**config.mk**
```make
export PLATFORM = ihp-sg13g2
export DESIGN_NAME = mac4_seq_accum
export DESIGN_NICKNAME = d
export VERILOG_FILES = /design/src/rtl/mac4_seq_accum.sv
export SDC_FILE = /design/constraint.sdc
export NUM_CORES = 1
export LEC_CHECK = 0
export ABC_CLOCK_PERIOD_IN_PS = 2120
export BUFFER_PORTS_ARGS = -buffer_cell sg13g2_buf_4
export CAP_MARGIN = 30
export CORE_AREA = 22 22 101 162
export CTS_CLUSTER_SIZE = 6
export DETAILED_ROUTE_END_ITERATION = 7
export DIE_AREA = 0 0 123 184
export GPL_TIMING_DRIVEN = 0
export HOLD_SLACK_MARGIN = 0.05
export PLACE_DENSITY = 0.65
export SYNTH_ARGS = -nofsm -noshare
export SYNTH_HDL_FRONTEND = slang
export SYNTH_SLANG_ARGS = --single-unit
```
**constraint.sdc**
```tcl
create_clock -name clk -period 2.12 [get_ports clk]
set_clock_uncertainty 0.05 [all_clocks]
set_input_delay 0.318 -clock clk [delete_from_list [all_inputs] [get_ports clk]]
set_output_delay 0.318 -clock clk [all_outputs]
set_load 0.01 [all_outputs]
```
**src/rtl/mac4_seq_accum.sv**
```systemverilog
// ============================================================================
// Module      : mac4_seq_accum
// Description : 4x4 unsigned shift-add multiplier feeding an 8-bit accumulator
//               with a sticky carry-out flag. Define MAC4_SATURATE_EN to make
//               the accumulator saturate at 8'hFF instead of wrapping.
// Revision    : 1.0 - initial release
// ============================================================================
`default_nettype none

module mac4_seq_accum (
    input  logic       clk,
    input  logic       rst,
    input  logic       in_valid,
    output logic       in_ready,
    input  logic [3:0] in_a,
    input  logic [3:0] in_b,
    input  logic       clr_acc,
    output logic [7:0] acc,
    output logic       acc_valid,
    output logic       ovf,
    output logic       busy
);

    typedef enum logic [1:0] {
        S_IDLE = 2'd0,
        S_MUL  = 2'd1,
        S_ACC  = 2'd2
    } state_t;

    localparam logic [1:0] c_LAST_STEP = 2'd3;

    state_t      r_state;
    logic [7:0]  r_mcand;
    logic [3:0]  r_mplier;
    logic [7:0]  r_pp;
    logic [1:0]  r_cnt;
    logic [7:0]  r_acc;
    logic        r_acc_valid;
    logic        r_ovf;

    logic [8:0]  w_sum;
    logic        w_carry;
    logic [7:0]  w_acc_next;

    assign w_sum   = {1'b0, r_acc} + {1'b0, r_pp};
    assign w_carry = w_sum[8];

`ifdef MAC4_SATURATE_EN
    assign w_acc_next = w_carry ? 8'hFF : w_sum[7:0];
`else
    assign w_acc_next = w_sum[7:0];
`endif

    assign in_ready  = (r_state == S_IDLE);
    assign busy      = (r_state != S_IDLE);
    assign acc       = r_acc;
    assign acc_valid = r_acc_valid;
    assign ovf       = r_ovf;

    always_ff @(posedge clk) begin
        if (rst) begin
            r_state     <= S_IDLE;
            r_mcand     <= 8'h00;
            r_mplier    <= 4'h0;
            r_pp        <= 8'h00;
            r_cnt       <= 2'd0;
            r_acc       <= 8'h00;
            r_acc_valid <= 1'b0;
            r_ovf       <= 1'b0;
        end else begin
            r_acc_valid <= 1'b0;

            // A clear outside ACC leaves the operation in flight untouched;
            // the ACC branch below overrides this to load the fresh product.
            if (clr_acc) begin
                r_acc <= 8'h00;
                r_ovf <= 1'b0;
            end

            case (r_state)
                S_IDLE: begin
                    if (in_valid) begin
                        r_mcand  <= {4'h0, in_a};
                        r_mplier <= in_b;
                        r_pp     <= 8'h00;
                        r_cnt    <= 2'd0;
                        r_state  <= S_MUL;
                    end
                end
                S_MUL: begin
                    if (r_mplier[0]) begin
                        r_pp <= r_pp + r_mcand;
                    end
                    r_mcand  <= r_mcand << 1;
                    r_mplier <= r_mplier >> 1;
                    r_cnt    <= r_cnt + 2'd1;
                    if (r_cnt == c_LAST_STEP) begin
                        r_state <= S_ACC;
                    end
                end
                S_ACC: begin
                    r_acc_valid <= 1'b1;
                    r_state     <= S_IDLE;
                    if (clr_acc) begin
                        r_acc <= r_pp;
                    end else begin
                        r_acc <= w_acc_next;
                        if (w_carry) begin
                            r_ovf <= 1'b1;
                        end
                    end
                end
                default: begin
                    r_state <= S_IDLE;
                end
            endcase
        end
    end

endmodule

`default_nettype wire

```
* Word level (Yosys, flattened, before mapping)
Cells that the tools add are included.
Widths: inputs -> output; s select.
** Cells by class
- Mux-type cells :: 20
- Add/sub/neg operators :: 3
- Equality and inequality tests :: 6
- Reductions and logical operators :: 7
** Operators by type and width (number)
- $mux 8 :: 6
- $pmux 8 s2 :: 2
- $add 8x8->9 :: 1
- $add 8x8->8 :: 1
- $pmux 2 s2 :: 2
- $pmux 4 s2 :: 1
- $mux 2 :: 3
- $ne 2x2->1 const B :: 3
- $reduce_bool 2->1 :: 3
- $mux 1 :: 5
- $eq 2x2->1 const B :: 2
- $mux 4 :: 1
- $reduce_and 2->1 :: 2
- $reduce_and 3->1 :: 1
- $add 2x1->2 const B :: 1
- $eq 2x1->1 const B :: 1
- $logic_not 2->1 :: 1
** Word-level totals
- Logic and storage cells :: 44
- Flip-flop bits (word level) :: 34
- Output and inout port bits :: 12

* Depth between registers and ports, before layout
- Depth after elaboration :: 4
- Depth in mapped cells :: 9
- Depth with buffers taken out :: 8

* Least setup slack after synthesis
Ideal clock, no wire load.
- Path kind :: register to register
- From :: register r_pp[1]
- To :: register r_acc[7] (netlist: acc[7])
- Required time :: 1.945 ns
- Data arrival time :: 1.419 ns
- Path slack :: 0.526 ns
- Stages on the path, launching flop included :: 10
- Cells stage by stage :: dfrbpq_1 buf_16 nor2_2 o21ai_1 a21oi_2 a221oi_1 a21oi_2 or4_1 and4_1 a21oi_2
** On the way
- Cells in the longest elaborated chain, start to end :: 3
** RTL lines
- start, declared :: line 35 : logic [7:0] r_pp;
- start signal, assigned :: line 92 : r_pp <= r_pp + r_mcand;
- $add 8x8->9 :: line 45 : assign w_sum = {1'b0, r_acc} + {1'b0, r_pp};
- $mux 8 :: line 104 : if (clr_acc) begin
- $mux 8 :: line 80 : case (r_state)
- end signal, assigned :: line 105 : r_acc <= r_pp;
- end signal, assigned :: line 107 : r_acc <= w_acc_next;
- end, declared :: line 37 : logic [7:0] r_acc;
Every way passes these cells.
A chain may end at the register's enable or synchronous reset.

* Final worst setup path
Ends and elaborated chain as after synthesis.

==> metrics.txt <==
max-slew violations 0; Cell variety after synth 32; pre-CTS WS 100 ps; vias in the first global route 2120; Resize count post-CTS 0; Crit. End Element flip-flop; Leakage 0.367 uW; # diodes 0; fin nets 400; Util after Layout 46.9%; Residual DRC 0; WL per Instance 22.5 um; clock buffer depth 2; Synth Flop Type dfrbpq_1; Metal4 routed WL 520 um; Area Overhead vs Synth 20.5%; worst-path cell chain buf_16 > buf_1 > nor2_2 > o21ai_1 > a21oi_2 > a221oi_1 > buf_2 > a21oi_2 > or4_1 > and4_1 > a21oi_2; Avg Cell Area, Syn 13.7 um^2; CTS HTree Levels 3; first-pass GRT wire length 14000 um; Critical Path Slowest Stage Cell o21ai_1; WL Metal2 5350 um; CP Data Arrival Time 1970 ps; FF+latch count, synth 34; max-fanout violation count 0; mapped cell area 4170 um^2; DR WL Metal3 2950 um; Setup Viol. Count Final 0; initial core utilization 38.9%; Req. time, crit path 2170 ps; Syn. warnings 1; GRT Util Overall 5.67%; core area 10700 um^2; Cells after Synth 304; CP dominant cell by count a21oi_2; Clock Latency Late Sink 220 ps; die area 22600 um^2; fmax 520 MHz; vias per cell 5.98; Slew @ Worst Pin 361 ps; setup repair bufs after CTS 0; share of cells above drive strength 1 10.5%; Yosys top cell area share 39.9%; Post-synth top cells nor2_1 (45), dfrbpq_1 (34), nand2_1 (34); post-synth top area cell dfrbpq_1; setup TNS 0 ps; detailed placement HPWL 6830 um; root buf cell buf_4; # Max-Cap Violations 0; RSZ-0062 raised after global routing false; DIE HEIGHT 184 um; pin count of the biggest net entering global routing 9; fraction of the cycle the final worst path needs 90.8%; Initial DRT Pass Iterations 4; initial antenna violation count 0; crit-path max FO 8; cts hold-fix bufs 0; IO buf count 22; I/O pin count 24; Area contributors post-synth dfrbpq_1 (40%), nor2_1 (7.8%), a21oi_1 (7.2%); Rows 36; Antenna Nets Post-Route 0; WS Path Type flip-flop to flip-flop; Hold WC Path Type primary input to flip-flop; GP Congestion 0.474; post-synthesis sequential area ratio 39.9%; Die W 123 um; Routed WL 8820 um; count leader, synth nor2_1; Hold Vio Cnt, Final 0; critical path's largest stage delay 240 ps; Slew HR 85.6%; DR iter-0 viols 139; vias after detailed routing 2343; GRT overflow 0; CTS Buf Count 9; CTS tree built; Setup WS post-layout 196 ps; Worst Setup Start Kind flip-flop; Tapcell Cnt 0; outcome completed; CTS sink cnt 34; Peak VDD IR 7.09 mV; power per cell area 261 nW/um^2; Worst-path clk slew 40 ps; shortest period the worst path allows 1920 ps
==> worst paths after layout <==
path | start | to | slack (ps) | cells past startpoint
hold / removal | rst | r_pp[6]$_SDFFE_PP0P_ | 210 | 2
setup / recovery | r_pp[1]$_SDFFE_PP0P_ | acc[7]$_SDFFE_PP0P_ | 200 | 11
hold reg to reg | r_cnt[1]$_SDFFE_PP0P_ | r_state[1]$_SDFFE_PP0P_ | 250 | 2
setup reg to reg | r_pp[1]$_SDFFE_PP0P_ | acc[7]$_SDFFE_PP0P_ | 200 | 11
==> stage by stage <==
step	hold slack, ps	cells	cell area, um^2	total power, uW
after global placement	237	359	4730	982
after detailed placement	238	375	4850	991
after global routing	192	392	5030	1360
after CTS	199	390	5010	1330
after floorplan	223	337	4410	952
final	212	392	5030	1310
==> logic make-up (layout without fill, tap and decap cells) <==
logic type | after synthesis | count (layout) | synth area share (%)
AO/OA/AOI/OAI | 93 | 93 | 22.2
buffers and inverters | 29 | 84 | 6.09
flip-flops | 34 | 34 | 39.9
XOR/XNOR | 8 | 8 | 2.78
other | 1 | 34 | 0.174
multiplexers | 3 | 3 | 1.31
AND/OR/NAND/NOR | 136 | 136 | 27.5
==> final cells by class <==
type | instances | area (um^2)
Multi-Input combinational cell | 240 | 2240
Timing Repair Buffer | 40 | 452
Buffer | 14 | 172
Clock inverter | 6 | 32.7
Fill cell | 692 | 5690
Inverter | 15 | 81.6
Sequential cell | 34 | 1670
Clock buffer | 9 | 131
Tie cell | 34 | 247
==> worst max-delay path: cells and delay by family (launching register included) <==
kind | cells | cell delay (ps)
flops | 1 | 220
buf+inv | 3 | 390
simple gates | 3 | 410
compound gates | 5 | 740
==> registers in the layout (all words and copies together), names as in the netlist <==
| signal | cells |
|---|---|
| r_mcand | 8 |
| r_state | 2 |
| ovf | 1 |
| r_pp | 8 |
| acc | 8 |
| acc_valid | 1 |
| r_cnt | 2 |
| r_mplier | 4 |
==> layer usage <==
metal | vias to the layer above | share of wire (%) | global-route usage [%]
Metal1 | 1226 | - | -
Metal2 | 1029 | 61 | 17.5
Metal3 | 88 | 33 | 6.30
Metal4 | 0 | 5.9 | 0.610
Metal5 | - | 0 | 0
==> report_power, final <==
part	total, uW	switching (uW)	internal (uW)
combinational	91.1	57.3	33.7
sequential	890	8.82	881
clock	332	167	164
==> cells in the final DEF (no fill, tap or decap), types with 11 or more instances in the layout <==
cell,netlist,layout
nand2_1,34,34
inv_1,15,21
o21ai_1,33,33
nand3_1,13,13
nor3_1,11,11
nor2_1,45,45
tiehi,1,34
a22oi_1,15,15
buf_1,11,28
a21oi_1,33,33
buf_4,0,31
dfrbpq_1,34,34
Note: power is estimated with default switching activity, not from simulation.
